### config.mk
export PLATFORM = ihp-sg13g2
export DESIGN_NAME = video_mixer_pipe_flat
export DESIGN_NICKNAME = d
export VERILOG_FILES = /design/src/rtl/video_mixer_pkg.sv /design/src/rtl/video_mixer_pipe_if.sv /design/src/rtl/video_mixer_pipe_ypbpr_conv.sv /design/src/rtl/video_mixer_pipe.sv /design/src/flat_wrapper.sv
export SDC_FILE = /design/constraint.sdc
export NUM_CORES = 1
export LEC_CHECK = 0
export ABC_AREA = 1
export BUFFER_PORTS_ARGS = -buffer_cell sg13g2_buf_2
export CORE_ASPECT_RATIO = 0.75
export CORE_MARGIN = 30
export CORE_UTILIZATION = 29
export DETAILED_ROUTE_END_ITERATION = 7
export PLACE_DENSITY_LB_ADDON = 0.1
export SYNTH_ARGS = -nofsm -noshare
export SYNTH_HDL_FRONTEND = slang
export SYNTH_SLANG_ARGS = --single-unit
### constraint.sdc
create_clock -name clk_sys -period 4.57 [get_ports clk_sys]
set_input_delay 0.457 -clock clk_sys [delete_from_list [all_inputs] [get_ports clk_sys]]
set_output_delay 0.457 -clock clk_sys [all_outputs]
set_load 0.01 [all_outputs]
### src/rtl/video_mixer_pkg.sv
// Shared constants and types for the video output mixer pipeline.
// Colour-space constants are integer coefficients scaled by 256, offsets/clamps in 8-bit units.
package video_mixer_pkg;

  localparam int LAT = 3;

  localparam int KY_R  = 66;
  localparam int KY_G  = 129;
  localparam int KY_B  = 25;
  localparam int KPB_R = -38;
  localparam int KPB_G = -74;
  localparam int KPB_B = 112;
  localparam int KPR_R = 112;
  localparam int KPR_G = -94;
  localparam int KPR_B = -18;

  localparam int K_FULL_Y = 149;
  localparam int K_FULL_C = 146;

  localparam int Y_OFS8 = 16;
  localparam int C_OFS8 = 128;
  localparam int Y_MIN8 = 16;
  localparam int Y_MAX8 = 235;
  localparam int C_MIN8 = 16;
  localparam int C_MAX8 = 240;

  typedef enum logic [1:0] {
    SL_NONE = 2'd0,
    SL_25   = 2'd1,
    SL_50   = 2'd2,
    SL_75   = 2'd3
  } scanline_e;

  // 2x2 Bayer matrix indexed by {row, col}
  localparam logic [1:0] BAYER [4] = '{2'd0, 2'd2, 2'd3, 2'd1};

endpackage

### src/rtl/video_mixer_pipe_if.sv
// Pixel/control input bus and VGA output bus of the video mixer pipeline.
// master = pixel source (drives colour, syncs, modes); slave = the mixer.
interface video_mixer_pipe_if #(
  parameter int IN_DW  = 8,
  parameter int OUT_DW = 6
);
  logic              pix_ce;
  logic [IN_DW-1:0]  R;
  logic [IN_DW-1:0]  G;
  logic [IN_DW-1:0]  B;
  logic              HSync;
  logic              VSync;
  logic [1:0]        scanlines;
  logic              ypbpr;
  logic              ypbpr_full;
  logic              csync;
  logic [OUT_DW-1:0] VGA_R;
  logic [OUT_DW-1:0] VGA_G;
  logic [OUT_DW-1:0] VGA_B;
  logic              VGA_HS;
  logic              VGA_VS;

  modport master (
    output pix_ce, R, G, B, HSync, VSync, scanlines, ypbpr, ypbpr_full, csync,
    input  VGA_R, VGA_G, VGA_B, VGA_HS, VGA_VS
  );

  modport slave (
    input  pix_ce, R, G, B, HSync, VSync, scanlines, ypbpr, ypbpr_full, csync,
    output VGA_R, VGA_G, VGA_B, VGA_HS, VGA_VS
  );
endinterface

### src/rtl/video_mixer_pipe_ypbpr_conv.sv
// RGB to YPbPr arithmetic: coefficient products (stage 2 register), then offset,
// clamp and optional full-range expansion (stage 3, combinational into the caller's output register).
module ypbpr_conv
  import video_mixer_pkg::*;
#(
  parameter int IN_DW = 8
) (
  input  logic             clk_sys,
  input  logic             reset_n,
  input  logic [IN_DW-1:0] i_r,
  input  logic [IN_DW-1:0] i_g,
  input  logic [IN_DW-1:0] i_b,
  input  logic             i_full,
  output logic [IN_DW-1:0] o_y,
  output logic [IN_DW-1:0] o_pb,
  output logic [IN_DW-1:0] o_pr
);

  localparam int AW = IN_DW + 11;
  localparam int S  = 1 << (IN_DW - 8);

  localparam logic signed [AW-1:0] CY_R  = AW'(KY_R);
  localparam logic signed [AW-1:0] CY_G  = AW'(KY_G);
  localparam logic signed [AW-1:0] CY_B  = AW'(KY_B);
  localparam logic signed [AW-1:0] CPB_R = AW'(KPB_R);
  localparam logic signed [AW-1:0] CPB_G = AW'(KPB_G);
  localparam logic signed [AW-1:0] CPB_B = AW'(KPB_B);
  localparam logic signed [AW-1:0] CPR_R = AW'(KPR_R);
  localparam logic signed [AW-1:0] CPR_G = AW'(KPR_G);
  localparam logic signed [AW-1:0] CPR_B = AW'(KPR_B);

  localparam logic signed [AW-1:0] Y_OFS = AW'(Y_OFS8 * S * 256);
  localparam logic signed [AW-1:0] C_OFS = AW'(C_OFS8 * S * 256);
  localparam logic signed [AW-1:0] Y_LO  = AW'(Y_MIN8 * S);
  localparam logic signed [AW-1:0] Y_HI  = AW'(Y_MAX8 * S);
  localparam logic signed [AW-1:0] C_LO  = AW'(C_MIN8 * S);
  localparam logic signed [AW-1:0] C_HI  = AW'(C_MAX8 * S);
  localparam logic [IN_DW-1:0]     Y_LO_U = IN_DW'(Y_MIN8 * S);
  localparam logic [IN_DW-1:0]     C_LO_U = IN_DW'(C_MIN8 * S);

  function automatic logic [IN_DW-1:0] clamp_rng(
    input logic signed [AW-1:0] v,
    input logic signed [AW-1:0] lo,
    input logic signed [AW-1:0] hi
  );
    if (v < lo) return lo[IN_DW-1:0];
    if (v > hi) return hi[IN_DW-1:0];
    return v[IN_DW-1:0];
  endfunction

  // Input is already clamped to >= lo, so the subtraction never wraps
  function automatic logic [IN_DW-1:0] expand_sat(
    input logic [IN_DW-1:0] v,
    input logic [IN_DW-1:0] lo,
    input logic [7:0]       k
  );
    logic [IN_DW-1:0] d;
    logic [IN_DW+7:0] p;
    d = v - lo;
    p = {8'd0, d} * {{IN_DW{1'b0}}, k};
    p = p >> 7;
    if (p > {8'd0, {IN_DW{1'b1}}}) return {IN_DW{1'b1}};
    return p[IN_DW-1:0];
  endfunction

  logic signed [AW-1:0] w_rs, w_gs, w_bs;
  logic signed [AW-1:0] w_y, w_pb, w_pr;

  assign w_rs = $signed({{(AW-IN_DW){1'b0}}, i_r});
  assign w_gs = $signed({{(AW-IN_DW){1'b0}}, i_g});
  assign w_bs = $signed({{(AW-IN_DW){1'b0}}, i_b});

  assign w_y  = CY_R  * w_rs + CY_G  * w_gs + CY_B  * w_bs;
  assign w_pb = CPB_R * w_rs + CPB_G * w_gs + CPB_B * w_bs;
  assign w_pr = CPR_R * w_rs + CPR_G * w_gs + CPR_B * w_bs;

  // ---- stage 2 register: products ----
  logic signed [AW-1:0] r_y_p2, r_pb_p2, r_pr_p2;
  logic                 r_full_p2;

  always_ff @(posedge clk_sys or negedge reset_n) begin
    if (!reset_n) begin
      r_y_p2    <= '0;
      r_pb_p2   <= '0;
      r_pr_p2   <= '0;
      r_full_p2 <= 1'b0;
    end else begin
      r_y_p2    <= w_y;
      r_pb_p2   <= w_pb;
      r_pr_p2   <= w_pr;
      r_full_p2 <= i_full;
    end
  end

  // ---- stage 3 combinational: offset, scale down, clamp, expand ----
  logic signed [AW-1:0] w_y_sh, w_pb_sh, w_pr_sh;
  logic [IN_DW-1:0]     w_y_lim, w_pb_lim, w_pr_lim;

  assign w_y_sh  = (r_y_p2  + Y_OFS) >>> 8;
  assign w_pb_sh = (r_pb_p2 + C_OFS) >>> 8;
  assign w_pr_sh = (r_pr_p2 + C_OFS) >>> 8;

  assign w_y_lim  = clamp_rng(w_y_sh,  Y_LO, Y_HI);
  assign w_pb_lim = clamp_rng(w_pb_sh, C_LO, C_HI);
  assign w_pr_lim = clamp_rng(w_pr_sh, C_LO, C_HI);

  assign o_y  = r_full_p2 ? expand_sat(w_y_lim,  Y_LO_U, 8'(K_FULL_Y)) : w_y_lim;
  assign o_pb = r_full_p2 ? expand_sat(w_pb_lim, C_LO_U, 8'(K_FULL_C)) : w_pb_lim;
  assign o_pr = r_full_p2 ? expand_sat(w_pr_lim, C_LO_U, 8'(K_FULL_C)) : w_pr_lim;

endmodule

### src/rtl/video_mixer_pipe.sv
// Fixed-latency VGA output mixer: scanline dimming, optional YPbPr, width reduction, sync polarity.
// Define VIDEO_MIXER_DITHER_EN to add a 2x2 ordered dither ahead of the width reduction.
module video_mixer_pipe
  import video_mixer_pkg::*;
#(
  parameter int IN_DW  = 8,
  parameter int OUT_DW = 6
) (
  input  logic              clk_sys,
  input  logic              reset_n,
  video_mixer_pipe_if.slave vif
);

  localparam int DROP = IN_DW - OUT_DW;

  function automatic logic [IN_DW-1:0] dim(
    input logic [IN_DW-1:0] x,
    input scanline_e        lvl,
    input logic             on
  );
    if (!on) return x;
    case (lvl)
      SL_25:   return (x >> 1) + (x >> 2);
      SL_50:   return x >> 1;
      SL_75:   return x >> 2;
      default: return x;
    endcase
  endfunction

  function automatic logic [OUT_DW-1:0] reduce(input logic [IN_DW-1:0] x);
    return OUT_DW'(x >> DROP);
  endfunction

  // ---- stage 1: input capture and line-phase tracking ----
  logic [IN_DW-1:0] r_r_p1, r_g_p1, r_b_p1;
  logic             r_hs_p1, r_vs_p1;
  scanline_e        r_sl_p1;
  logic             r_ypbpr_p1, r_full_p1, r_csync_p1;
  logic             r_phase;
  logic             w_hs_fall, w_vs_fall;

  assign w_hs_fall = r_hs_p1 & ~vif.HSync;
  assign w_vs_fall = r_vs_p1 & ~vif.VSync;

  always_ff @(posedge clk_sys or negedge reset_n) begin
    if (!reset_n) begin
      r_r_p1     <= '0;
      r_g_p1     <= '0;
      r_b_p1     <= '0;
      r_hs_p1    <= 1'b0;
      r_vs_p1    <= 1'b0;
      r_sl_p1    <= SL_NONE;
      r_ypbpr_p1 <= 1'b0;
      r_full_p1  <= 1'b0;
      r_csync_p1 <= 1'b0;
      r_phase    <= 1'b0;
    end else begin
      r_r_p1     <= vif.R;
      r_g_p1     <= vif.G;
      r_b_p1     <= vif.B;
      r_hs_p1    <= vif.HSync;
      r_vs_p1    <= vif.VSync;
      r_sl_p1    <= scanline_e'(vif.scanlines);
      r_ypbpr_p1 <= vif.ypbpr;
      r_full_p1  <= vif.ypbpr_full;
      r_csync_p1 <= vif.csync;
      if (w_vs_fall)      r_phase <= 1'b0;
      else if (w_hs_fall) r_phase <= ~r_phase;
    end
  end

`ifdef VIDEO_MIXER_DITHER_EN
  localparam int TH_SHL = (DROP >= 2) ? DROP - 2 : 0;
  localparam int TH_SHR = (DROP >= 2) ? 0 : 2 - DROP;

  function automatic logic [IN_DW-1:0] sat_add(input logic [IN_DW-1:0] x, input logic [IN_DW-1:0] t);
    logic [IN_DW:0] s;
    s = {1'b0, x} + {1'b0, t};
    return s[IN_DW] ? {IN_DW{1'b1}} : s[IN_DW-1:0];
  endfunction

  logic r_col;

  always_ff @(posedge clk_sys or negedge reset_n) begin
    if (!reset_n)       r_col <= 1'b0;
    else if (w_hs_fall) r_col <= 1'b0;
    else if (vif.pix_ce) r_col <= ~r_col;
  end
`else
  logic w_unused_pix_ce;
  assign w_unused_pix_ce = vif.pix_ce;
`endif

  // ---- stage 2: dimming and colour-space products ----
  logic [IN_DW-1:0] w_r_dim, w_g_dim, w_b_dim;
  logic [IN_DW-1:0] w_y, w_pb, w_pr;

  assign w_r_dim = dim(r_r_p1, r_sl_p1, r_phase);
  assign w_g_dim = dim(r_g_p1, r_sl_p1, r_phase);
  assign w_b_dim = dim(r_b_p1, r_sl_p1, r_phase);

  ypbpr_conv #(.IN_DW(IN_DW)) u_conv (
    .clk_sys (clk_sys),
    .reset_n (reset_n),
    .i_r     (w_r_dim),
    .i_g     (w_g_dim),
    .i_b     (w_b_dim),
    .i_full  (r_full_p1),
    .o_y     (w_y),
    .o_pb    (w_pb),
    .o_pr    (w_pr)
  );

  logic [IN_DW-1:0] r_r_p2, r_g_p2, r_b_p2;
  logic             r_hs_p2, r_vs_p2, r_ypbpr_p2, r_csync_p2;

  always_ff @(posedge clk_sys or negedge reset_n) begin
    if (!reset_n) begin
      r_r_p2     <= '0;
      r_g_p2     <= '0;
      r_b_p2     <= '0;
      r_hs_p2    <= 1'b0;
      r_vs_p2    <= 1'b0;
      r_ypbpr_p2 <= 1'b0;
      r_csync_p2 <= 1'b0;
    end else begin
      r_r_p2     <= w_r_dim;
      r_g_p2     <= w_g_dim;
      r_b_p2     <= w_b_dim;
      r_hs_p2    <= r_hs_p1;
      r_vs_p2    <= r_vs_p1;
      r_ypbpr_p2 <= r_ypbpr_p1;
      r_csync_p2 <= r_csync_p1;
    end
  end

`ifdef VIDEO_MIXER_DITHER_EN
  logic r_row_p2, r_col_p2;

  always_ff @(posedge clk_sys or negedge reset_n) begin
    if (!reset_n) begin
      r_row_p2 <= 1'b0;
      r_col_p2 <= 1'b0;
    end else begin
      r_row_p2 <= r_phase;
      r_col_p2 <= r_col;
    end
  end
`endif

  // ---- stage 3: output select, optional dither, width reduction, sync polarity ----
  logic [IN_DW-1:0] w_sel_r, w_sel_g, w_sel_b;
  logic [IN_DW-1:0] w_fin_r, w_fin_g, w_fin_b;

  assign w_sel_r = r_ypbpr_p2 ? w_pr : r_r_p2;
  assign w_sel_g = r_ypbpr_p2 ? w_y  : r_g_p2;
  assign w_sel_b = r_ypbpr_p2 ? w_pb : r_b_p2;

`ifdef VIDEO_MIXER_DITHER_EN
  logic [IN_DW-1:0] w_thr;
  assign w_thr   = (IN_DW'(BAYER[{r_row_p2, r_col_p2}]) << TH_SHL) >> TH_SHR;
  assign w_fin_r = sat_add(w_sel_r, w_thr);
  assign w_fin_g = sat_add(w_sel_g, w_thr);
  assign w_fin_b = sat_add(w_sel_b, w_thr);
`else
  assign w_fin_r = w_sel_r;
  assign w_fin_g = w_sel_g;
  assign w_fin_b = w_sel_b;
`endif

  logic [OUT_DW-1:0] r_vga_r_p3, r_vga_g_p3, r_vga_b_p3;
  logic              r_vga_hs_p3, r_vga_vs_p3;

  always_ff @(posedge clk_sys or negedge reset_n) begin
    if (!reset_n) begin
      r_vga_r_p3  <= '0;
      r_vga_g_p3  <= '0;
      r_vga_b_p3  <= '0;
      r_vga_hs_p3 <= 1'b1;
      r_vga_vs_p3 <= 1'b1;
    end else begin
      r_vga_r_p3 <= reduce(w_fin_r);
      r_vga_g_p3 <= reduce(w_fin_g);
      r_vga_b_p3 <= reduce(w_fin_b);
      if (r_ypbpr_p2 | r_csync_p2) begin
        r_vga_hs_p3 <= ~(r_hs_p2 ^ r_vs_p2);
        r_vga_vs_p3 <= 1'b1;
      end else begin
        r_vga_hs_p3 <= ~r_hs_p2;
        r_vga_vs_p3 <= ~r_vs_p2;
      end
    end
  end

  assign vif.VGA_R  = r_vga_r_p3;
  assign vif.VGA_G  = r_vga_g_p3;
  assign vif.VGA_B  = r_vga_b_p3;
  assign vif.VGA_HS = r_vga_hs_p3;
  assign vif.VGA_VS = r_vga_vs_p3;

endmodule

### src/flat_wrapper.sv
// flat-port wrapper written by rule: the top's interface ports become plain ports
module video_mixer_pipe_flat import video_mixer_pkg::*;
#(
  parameter int IN_DW  = 8,
  parameter int OUT_DW = 6
)
  (clk_sys, reset_n, vif_pix_ce, vif_R, vif_G, vif_B, vif_HSync, vif_VSync, vif_scanlines, vif_ypbpr, vif_ypbpr_full, vif_csync, vif_VGA_R, vif_VGA_G, vif_VGA_B, vif_VGA_HS, vif_VGA_VS);
  video_mixer_pipe_if #(.IN_DW(IN_DW), .OUT_DW(OUT_DW)) vif_i ();
  input  logic clk_sys;
  input  logic reset_n;
  input wire logic [$bits(vif_i.pix_ce)-1:0] vif_pix_ce;
  input wire logic [$bits(vif_i.R)-1:0] vif_R;
  input wire logic [$bits(vif_i.G)-1:0] vif_G;
  input wire logic [$bits(vif_i.B)-1:0] vif_B;
  input wire logic [$bits(vif_i.HSync)-1:0] vif_HSync;
  input wire logic [$bits(vif_i.VSync)-1:0] vif_VSync;
  input wire logic [$bits(vif_i.scanlines)-1:0] vif_scanlines;
  input wire logic [$bits(vif_i.ypbpr)-1:0] vif_ypbpr;
  input wire logic [$bits(vif_i.ypbpr_full)-1:0] vif_ypbpr_full;
  input wire logic [$bits(vif_i.csync)-1:0] vif_csync;
  output wire logic [$bits(vif_i.VGA_R)-1:0] vif_VGA_R;
  output wire logic [$bits(vif_i.VGA_G)-1:0] vif_VGA_G;
  output wire logic [$bits(vif_i.VGA_B)-1:0] vif_VGA_B;
  output wire logic [$bits(vif_i.VGA_HS)-1:0] vif_VGA_HS;
  output wire logic [$bits(vif_i.VGA_VS)-1:0] vif_VGA_VS;
  assign vif_i.pix_ce = vif_pix_ce;
  assign vif_i.R = vif_R;
  assign vif_i.G = vif_G;
  assign vif_i.B = vif_B;
  assign vif_i.HSync = vif_HSync;
  assign vif_i.VSync = vif_VSync;
  assign vif_i.scanlines = vif_scanlines;
  assign vif_i.ypbpr = vif_ypbpr;
  assign vif_i.ypbpr_full = vif_ypbpr_full;
  assign vif_i.csync = vif_csync;
  assign vif_VGA_R = vif_i.VGA_R;
  assign vif_VGA_G = vif_i.VGA_G;
  assign vif_VGA_B = vif_i.VGA_B;
  assign vif_VGA_HS = vif_i.VGA_HS;
  assign vif_VGA_VS = vif_i.VGA_VS;
  video_mixer_pipe #(.IN_DW(IN_DW), .OUT_DW(OUT_DW)) u_core (.clk_sys(clk_sys), .reset_n(reset_n), .vif(vif_i));
endmodule
==> impl_results.md, run 1 <==
- Status: complete, but fails checks
- Failing checks: fanout limit
- Max-slew headroom: 0.825
- WL Metal2: between 20 and 30 mm
- Critical path's slowest cell: dfrbpq_1
- Worst setup EP type: flip-flop
- Crit path buffers/inverters: 5
- Critical path launch point type: flip-flop
- Worst EP arrival: 4130 ps
- Ports: 54
- Critical path class: reg2reg
- Cell variety after synth: 35
- DRT iter0 DRCs: 518
- FP Rows: 67
- Overall routing resource usage: 0.0609
- Post-synthesis register bit count: a little under 100
- Largest net degree at the start of global routing: 17
- Clock Skew: 16.2 ps
- Mapped Area: 25200 um^2
- Post-synth top flop: dfrbpq_1
- Max_cap viols: 0
- Clk pin slew, worst setup/hold paths: 30 ps
- Reg2reg path depth: 36
- Via Count: 13500
- Crit Path Max Fanout: 8
- Cell mode on critical path: nand2_1
- Die area: 126000 um^2
- Antenna Cells: 0
- Routed len/inst: 24.2 um
- Fmax: 0.249 GHz
- Core Util, Final: 0.300
- Pins over their fanout limit: 1
- TritonCTS Buffers: 17
- Final Hold Vio Count: 0
- RSZ-0062 raised after global routing: false
- Drc violations: 0
- Area grow syn2layout: 2.65%
- Number of tap instances: 0
- IO buf count: 52
- Skew-Pair Late Insertion Delay: 240 ps
- Fraction of the cycle the final worst path needs: 0.878
- Pins Over Slew Limit: 0
- Vias per cell: 5.65
- Htree depth: 4
- Hold Path Class: reg2reg
- Starting Density: 0.292
- # clock sinks: 99
- Clk buf depth: 2
- GR Overflow Total: 0
- Syn. warnings: 1
- First-pass GRT wire length: 89.6 mm
- Gate Count Post-Synth: 2321
- Chip height: approximately 320 um
- Post-DP Area: between 20000 and 25000 um^2
- Synthesized area per cell: between 10 and 15 um^2
- GP Congestion: between 0.4 and 0.5
- Routed wl Metal3: about 29 mm
- Top delay family on crit path: simple AND/OR/NAND/NOR gates
- R2r endpoint: u_core.u_conv.r_pr_p2[17]
- WL final: 57.7 mm
- Post-DP HPWL: 49.7 mm
- Die Wd: 400 um
- Sequential element share of the synthesized area: 0.193
- Critical Path RT: 4690 ps
- Antenna violations before repair: 0
- Core Area: around 86000 um^2
- Detailed Routing Iterations Pass 1: 4
- Hold Crit Endpoint: u_core.r_ypbpr_p2
- Metal4 routed WL: 854 um
- Hold buffers post-CTS: 0
- Final setup vio count: 0
- Final ANT Viol Nets: 0
- Synthesized Nets: between 2000 and 2500
- Hold path startpoint: u_core.r_ypbpr_p1
- Hold path depth: 0
- Final instance area: 25800 um^2
- Reg2reg start: u_core.r_sl_p1[0]
- Post-layout min period: approximately 4000 ps
- Vias in the first global route: 13700
- Max incr delay on CP: 240 ps
- Setup TNS: 0 ps
- # nets final: 2412
- Layout cell share with drive strength beyond 1: 0.0695
- Clock Root Buffer: buf_16
- Clock tree from TritonCTS: built
- FF-to-FF setup slack: 560 ps
- Worst slew pin tran: 439 ps
sequential cells by signal, summed over array words and instances, names as in the netlist, 2 cells and up:
name / flops
u_core.vif.VGA_B: 6
u_core.r_r_p2: 6
u_core.u_conv.r_pb_p2: 8
u_core.vif.VGA_G: 6
u_core.r_g_p1: 8
u_core.r_b_p1: 8
u_core.r_sl_p1: 2
u_core.u_conv.r_y_p2: 8
u_core.r_b_p2: 6
u_core.vif.VGA_R: 6
u_core.r_g_p2: 6
u_core.u_conv.r_pr_p2: 8
u_core.r_r_p1: 8
layer usage:
layer | up-vias | GRT usage | share of wire
Metal3 | 133 | 0.114 | 0.51
Metal5 | - | 0.000350 | 0.0018
Metal1 | 7418 | - | -
Metal4 | 6 | 0.000502 | 0.015
Metal2 | 5939 | 0.130 | 0.48
cell usage after synthesis (all sizes together), types with 23 or more instances:
| cell | n | area share |
|---|---|---|
| a21oi | 142 | 0.052 |
| a22oi | 23 | 0.0099 |
| buf | 92 | 0.049 |
| dfrbpq | 99 | 0.19 |
| inv | 311 | 0.071 |
| nand2 | 582 | 0.18 |
| nand2b | 71 | 0.026 |
| nand3 | 187 | 0.067 |
| nor2 | 222 | 0.065 |
| nor2b | 60 | 0.022 |
| o21ai | 117 | 0.042 |
| xnor2 | 229 | 0.13 |
| xor2 | 100 | 0.058 |
logic make-up (layout without fill, tap and decap cells):
kind of cell    after synthesis  after routing  share of synthesized area
compound gates              304            304                      0.116
flops                        99             99                      0.193
buf+inv                     403            471                      0.120
simple gates               1186           1186                      0.382
xor+xnor                    329            329                      0.190
worst register-to-register path: cells and delay by family (launching register included):
kind            cells  stage delay (ps)
simple gates       27             2190
buf+inv             5              890
xor+xnor            2              350
flops               1              240
compound gates      2              240
placed cells by master, fill, tap and decap left out, drive strengths merged:
cell type    n
a22oi       23
o21ai      117
and2        18
nand3      187
xor2       100
nor4         2
and3         2
nor2       222
nand3b       9
nor2b       60
or4          2
or2          8
dfrbpq      99
buf        147
xnor2      229
nand2b      71
a21o        16
a21oi      142
inv        324
a221oi       6
nand4        8
nor3        13
nand2      582
or3          2
layout make-up:
| cell class | instances | area (um^2) |
|---|---|---|
| clock buffer | 17 | 771 |
| clock inverter | 13 | 70.8 |
| fill | 6143 | 60200 |
| inverter | 311 | 1790 |
| multi-input combinational | 1819 | 17300 |
| sequential | 99 | 4850 |
| timing repair buffer | 130 | 1050 |
how the worst max path moves through the flow:
stage | to | slack [ps] | cells after the start | from
6_report | u_core.u_conv.r_pr_p2[17] | 560 | 36 | u_core.r_sl_p1[0]
5_1_grt | u_core.u_conv.r_pr_p2[17] | 70 | 36 | u_core.r_sl_p1[0]
4_1_cts | u_core.u_conv.r_pb_p2[17] | 380 | 35 | u_core.r_sl_p1[1]
3_5_place_dp | u_core.u_conv.r_pb_p2[17] | 380 | 35 | u_core.r_sl_p1[1]
3_3_place_gp | u_core.u_conv.r_pb_p2[17] | 420 | 33 | u_core.r_sl_p1[1]
2_1_floorplan | u_core.u_conv.r_pb_p2[17] | 1370 | 38 | u_core.r_sl_p1[0]
metrics by stage:
step	std cells	setup WS (ps)	hold slack, ps
finish	2389	558	193
global route	2389	69.3	200
CTS	2386	385	196
detailed placement	2356	383	186
global placement	2356	421	188
floorplan	2321	1370	184
timing repair:
item,4_1_cts,5_1_grt
setup endpoints to repair,0,4
resized for setup,0,2
setup buffers,0,3
Power of run 1 is left out: the tool's default activity adds up to more than one toggle a clock period on the data nets, which glitch-free logic cannot reach.
==> inputs of run 2 (changes only) <==
MAX_ROUTING_LAYER = Metal4   (was default)
clock period = 4.84 ns   (was 4.57 ns; I/O delays follow)
==> run 2 against run 1 <==
The run still ends with fanout limit unresolved. Final area fell by 0.34%. Critical path depth fell by 3. Register-to-register slack improved by 80 ps.
==> impl_results.md, run 2 (same netlist as run 1, synthesis figures left out) <==
- Max-slew headroom: 0.802 (-0.0228)
- Pins over their fanout limit: 1 (unchanged)
- Final setup vio count: 0 (unchanged)
- Drc violations: 0 (unchanged)
- Area grow syn2layout: 2.30%
- Clk pin slew, worst setup/hold paths: 30 ps (about the same)
- DRT iter0 DRCs: 369 (-29%)
- RSZ-0062 raised after global routing: false
- First-pass GRT wire length: 89.6 mm (about the same)
- FP Rows: 67 (unchanged)
- Clock Root Buffer: buf_16
- Worst setup EP type: flip-flop
- Max incr delay on CP: 360 ps (+120 ps)
- Pins Over Slew Limit: 0 (unchanged)
- Critical path's slowest cell: dfrbpq_1
- GR Overflow Total: 0 (unchanged)
- Final instance area: 25700 um^2 (-0.34%)
- Routed wl Metal3: 29.2 mm (about the same)
- Via Count: 13400 (-0.79%)
- Post-cts sizing count: 0 (unchanged)
- Post-DP HPWL: 50.0 mm (+0.57%)
- Ports: 54 (unchanged)
- WL final: 57.7 mm (about the same)
- Critical path class: reg2reg
- Antenna violations before repair: 0 (unchanged)
- Setup Fix Bufs, Post-CTS: 0 (unchanged)
- IO buf count: 52 (unchanged)
- WL Metal2: 28.0 mm (+1.6%)
- TritonCTS Buffers: 17 (unchanged)
- Critical Path RT: 4950 ps (+260 ps)
- Clk buf depth: 2 (unchanged)
- Starting Density: 0.292 (unchanged)
- Core Area: 86100 um^2 (unchanged)
- Detailed Routing Iterations Pass 1: 5 (+1)
- Die Wd: 400 um (unchanged)
- Crit Path Max Fanout: 8 (unchanged)
- Htree depth: 4 (unchanged)
- Clock tree from TritonCTS: built
- Status: complete, but fails checks
- Most common cell after layout, fill and taps aside: nand2_1
- Antenna Cells: 0 (unchanged)
- # clock sinks: 99 (unchanged)
- Largest net degree at the start of global routing: 17 (unchanged)
- Overall routing resource usage: 0.0837 (+0.0228)
- Final Hold Vio Count: 0 (unchanged)
- Vias in the first global route: 13800 (+1.1%)
- Layout cell share with drive strength beyond 1: 0.0681 (-0.00139)
- Max_cap viols: 0 (unchanged)
- # nets final: 2402 (-0.41%)
- Highest metal used: Metal4
- Cell mode on critical path: nand2_2
- Worst EP arrival: 4310 ps (+180 ps)
- Worst slew pin tran: 496 ps (+57.2 ps)
- Number of tap instances: 0 (unchanged)
- Vias per cell: 5.63 (-0.37%)
- Routed len/inst: 24.3 um (+0.48%)
- Most frequent cells in the layout: nand2_1, inv_1, xnor2_1
- Metal4 routed WL: 569 um (-33%)
- Post-DP Area: 24900 um^2 (-0.21%)
- Fraction of the cycle the final worst path needs: 0.867 (-0.0104)
- GP Congestion: 0.572 (+23%)
- Failing checks: fanout limit
- Hold buffers post-CTS: 0 (unchanged)
- Skew-Pair Late Insertion Delay: 240 ps (about the same)
- Fmax: 0.238 GHz (-4.4%)
- Clock Skew: 13.6 ps (-2.68 ps)
- Hold Path Class: reg2reg
- Fillcell total: 6098 (-0.73%)
- Final ANT Viol Nets: 0 (unchanged)
- Post-layout min period: 4200 ps (+187 ps)
- Chip height: 315 um (unchanged)
- Setup TNS: 0 ps (unchanged)
- Die area: 126000 um^2 (unchanged)
- Critical path launch point type: flip-flop
run 2: final timing paths:
path | depth (start not counted) | startpoint | slack (ps) | to
max | 33 | u_core.r_sl_p1[1] | 640 | u_core.u_conv.r_pb_p2[17]
min | 0 | u_core.r_csync_p1 | 190 | u_core.r_csync_p2
max reg2reg | 33 | u_core.r_sl_p1[1] | 640 | u_core.u_conv.r_pb_p2[17]
min reg2reg | 0 | u_core.r_csync_p1 | 190 | u_core.r_csync_p2
max in group asynchronous | 4 | reset_n | 3500 | u_core.vif.VGA_VS
min in group asynchronous | 2 | reset_n | 710 | u_core.r_g_p2[2]
run 2: layout make-up:
type | count | area [um^2] | area share
Sequential cell | 99 | 4850 | 0.188
Clock inverter | 13 | 70.8 | 0.00275
Multi-Input combinational cell | 1819 | 17300 | 0.672
Clock buffer | 17 | 771 | 0.0300
Timing Repair Buffer | 120 | 967 | 0.0376
Inverter | 311 | 1790 | 0.0696
run 2: metal layers:
metal | GRT usage | vias up
Metal5 | - | -
Metal4 | 0.000234 | 0
Metal3 | 0.112 | 116
Metal2 | 0.131 | 5887
Metal1 | - | 7387
run 2: stage by stage:
step                cells   util  worst slack [ps]  hold WS, ps
floorplan            2321      -              1640          184
global placement     2349  0.289               580          186
CTS                  2379  0.299               595          195
finish               2379  0.299               642          192
detailed placement   2349  0.289               588          187
global route         2379  0.299               103          199
run 2: worst max-delay path, delay by kind of cell (launching register included):
kind	cells	cell delay, ps
flops	1	360
compound gates	8	1000
buf+inv	3	260
xor+xnor	3	500
simple gates	19	1960
Power of run 2 is left out for the same reason.
==> inputs of run 3 (changes only) <==
SLEW_MARGIN = 40   (was default)
SYNTH_HIERARCHICAL = 1   (was default)
clock period = 3.39 ns   (was 4.84 ns; I/O delays follow)
==> run 3 against run 2 <==
The flow finishes with violations (fanout limit, setup timing). Register-to-register slack worse by 780 ps. Utilization up 6.6 points. Synthesized area up 0.41%. Sequential cell count unchanged. Cell count up 24%. Highest routed layer unchanged.
==> impl_results.md, run 3 <==
- Status: complete, but fails checks
- Failing checks: fanout limit, setup timing
- Hold path startpoint: u_core/r_csync_p1
- Post-layout min period: 3530 ps (-668 ps)
- Ports: 54 (unchanged)
- Clock Skew: 21.7 ps (+8.18 ps)
- # nets final: 2963 (+23%)
- Worst setup EP type: flip-flop
- TritonCTS Buffers: 17 (unchanged)
- Synthesized area per cell: 11.2 um^2 (+3.1%)
- FP Rows: 67 (unchanged)
- Critical path's slowest cell: dfrbpq_2
- Fraction of the cycle the final worst path needs: 1.04 (+0.174)
- Hold Path Class: reg2reg
- Reg2reg start: u_core/r_g_p1[3]
- Dpl ws: -218 ps (-807 ps)
- Vias per cell: 5.17 (-8.1%)
- Final setup vio count: 7 (+7)
- Overall routing resource usage: 0.0877 (+0.00406)
- Skew-Pair Late Insertion Delay: 240 ps (about the same)
- Die Wd: 401 um (+0.17%)
- Fillcell total: 5977 (-2.0%)
- DRT iter0 DRCs: 498 (+35%)
- Pins Over Slew Limit: 0 (unchanged)
- Detailed Routing Iterations Pass 1: 4 (-1)
- Final Hold Vio Count: 0 (unchanged)
- Syn. warnings: 5 (+4)
- Mapped Area: 25300 um^2 (+0.41%)
- Synthesized Nets: 2295 (-2.5%)
- Crit Path Max Fanout: 6 (-2)
- Htree depth: 4 (unchanged)
- GR Overflow Total: 0 (unchanged)
- Antenna Cells: 0 (unchanged)
- Critical path class: reg2reg
- Seq. cell area: 4870 um^2 (+0.49%)
- GR Util Metal4: 0 (-0.000234)
- RSZ-0062 raised after global routing: true
- Max-slew headroom: 0.877 (+0.0748)
- Number of tap instances: 0 (unchanged)
- Routed len/inst: 21.0 um (-14%)
- Clock tree from TritonCTS: built
- Final ANT Viol Nets: 0 (unchanged)
- Clk pin slew, worst setup/hold paths: 30 ps (about the same)
- Hold slack: 189 ps (-2.88 ps)
- Core Area: 86200 um^2 (+0.14%)
- Gate Count Post-Synth: 2261 (-2.6%)
- # clock sinks: 99 (unchanged)
- Area grow syn2layout: 24.5%
- Starting Density: 0.293 (+0.000788)
- GP Congestion: 0.585 (+2.3%)
- Worst slew pin tran: 309 ps (-187 ps)
- Worst EP arrival: 3630 ps (-680 ps)
- Most common cell after layout, fill and taps aside: buf_1
- Clock Root Buffer: buf_16
- Pins over their fanout limit: 1 (unchanged)
- Cell mode on critical path: nand2_2
- Metal3 Use GR: 0.120 (+0.00774)
- Final WS setup: -140 ps (-782 ps)
- Hold buffers post-CTS: 0 (unchanged)
- IO buf count: 52 (unchanged)
- Largest net degree at the start of global routing: 17 (unchanged)
- Post-DP HPWL: 53.5 mm (+7.1%)
- Vias in the first global route: 15700 (+14%)
- WL final: 61.6 mm (+6.7%)
- Chip height: 316 um (+0.17%)
- Setup TNS: -507 ps (-507 ps)
- Antenna violations before repair: 0 (unchanged)
- Multi-input logic area: 18000 um^2 (+4.3%)
- Critical path launch point type: flip-flop
- Metal2 Resource Use GR: 0.135 (+0.00366)
- GRT busiest layer: Metal2
- Via Count: 15200 (+14%)
- Drc violations: 0 (unchanged)
- Max incr delay on CP: 200 ps (-160 ps)
- Layout cell share with drive strength beyond 1: 0.157 (+0.0894)
- Clk buf depth: 2 (unchanged)
- Die area: 127000 um^2 (+0.34%)
- Critical path startpoint: u_core/r_g_p1[3]
- Most frequent cells in the layout: buf_1, nand2_1, inv_1
- Max_cap viols: 0 (unchanged)
- Critical Path RT: 3490 ps (-1460 ps)
- First-pass GRT wire length: 95.5 mm (+6.5%)
- Fmax: 0.283 GHz (+19%)
==> run 3: layer usage <==
| metal | part of all wire | wire length [um] |
|---|---|---|
| Metal5 | 0 | 0 |
| Metal4 | 0.010 | 621 |
| Metal3 | 0.50 | 30800 |
| Metal2 | 0.49 | 30200 |
==> run 3: worst max-delay path: cells and delay by family, from the launching register on <==
kind / cells / cell delay, ps
AOI/OAI and AO/OA: 4 / 410
xor gates and xnor gates: 8 / 1190
buffers and inverters: 8 / 600
DFF: 1 / 200
and+or+nand+nor: 14 / 990
==> run 3: worst paths after layout <==
kind,slack (ps),to,depth (start not counted)
worst max-delay path,-140,u_core/u_conv/r_pb_p2[13],34
worst min-delay path,190,u_core/r_csync_p2,0
worst max register to register,-140,u_core/u_conv/r_pb_p2[13],34
worst min register to register,190,u_core/r_csync_p2,0
max in group asynchronous,2310,u_core/r_b_p2[2],4
min in group asynchronous,380,u_core/r_g_p1[3],1
==> run 3: area by class of cell <==
type	instances	share of cell area
multi-input cells	1795	0.573
repair buffers	730	0.194
clock inverters	13	0.00225
flip-flops and latches	99	0.155
clock buffers	17	0.0245
inverters	286	0.0517
==> run 3: through the flow <==
step,cells,instance area (um^2),utilization
finish,2940,31500,0.365
global route,2940,31500,0.365
CTS,2911,30800,0.357
detailed placement,2820,29200,0.339
global placement,2820,29200,0.339
floorplan,2261,25300,-
==> run 3: what timing repair did <==
action / 4_1_cts / 5_1_grt
setup endpoints to repair: 15 / 20
gates resized for setup: 73 / 107
pin swaps: 80 / 109
setup buffers: 62 / 33
Power of run 3 is left out for the same reason.
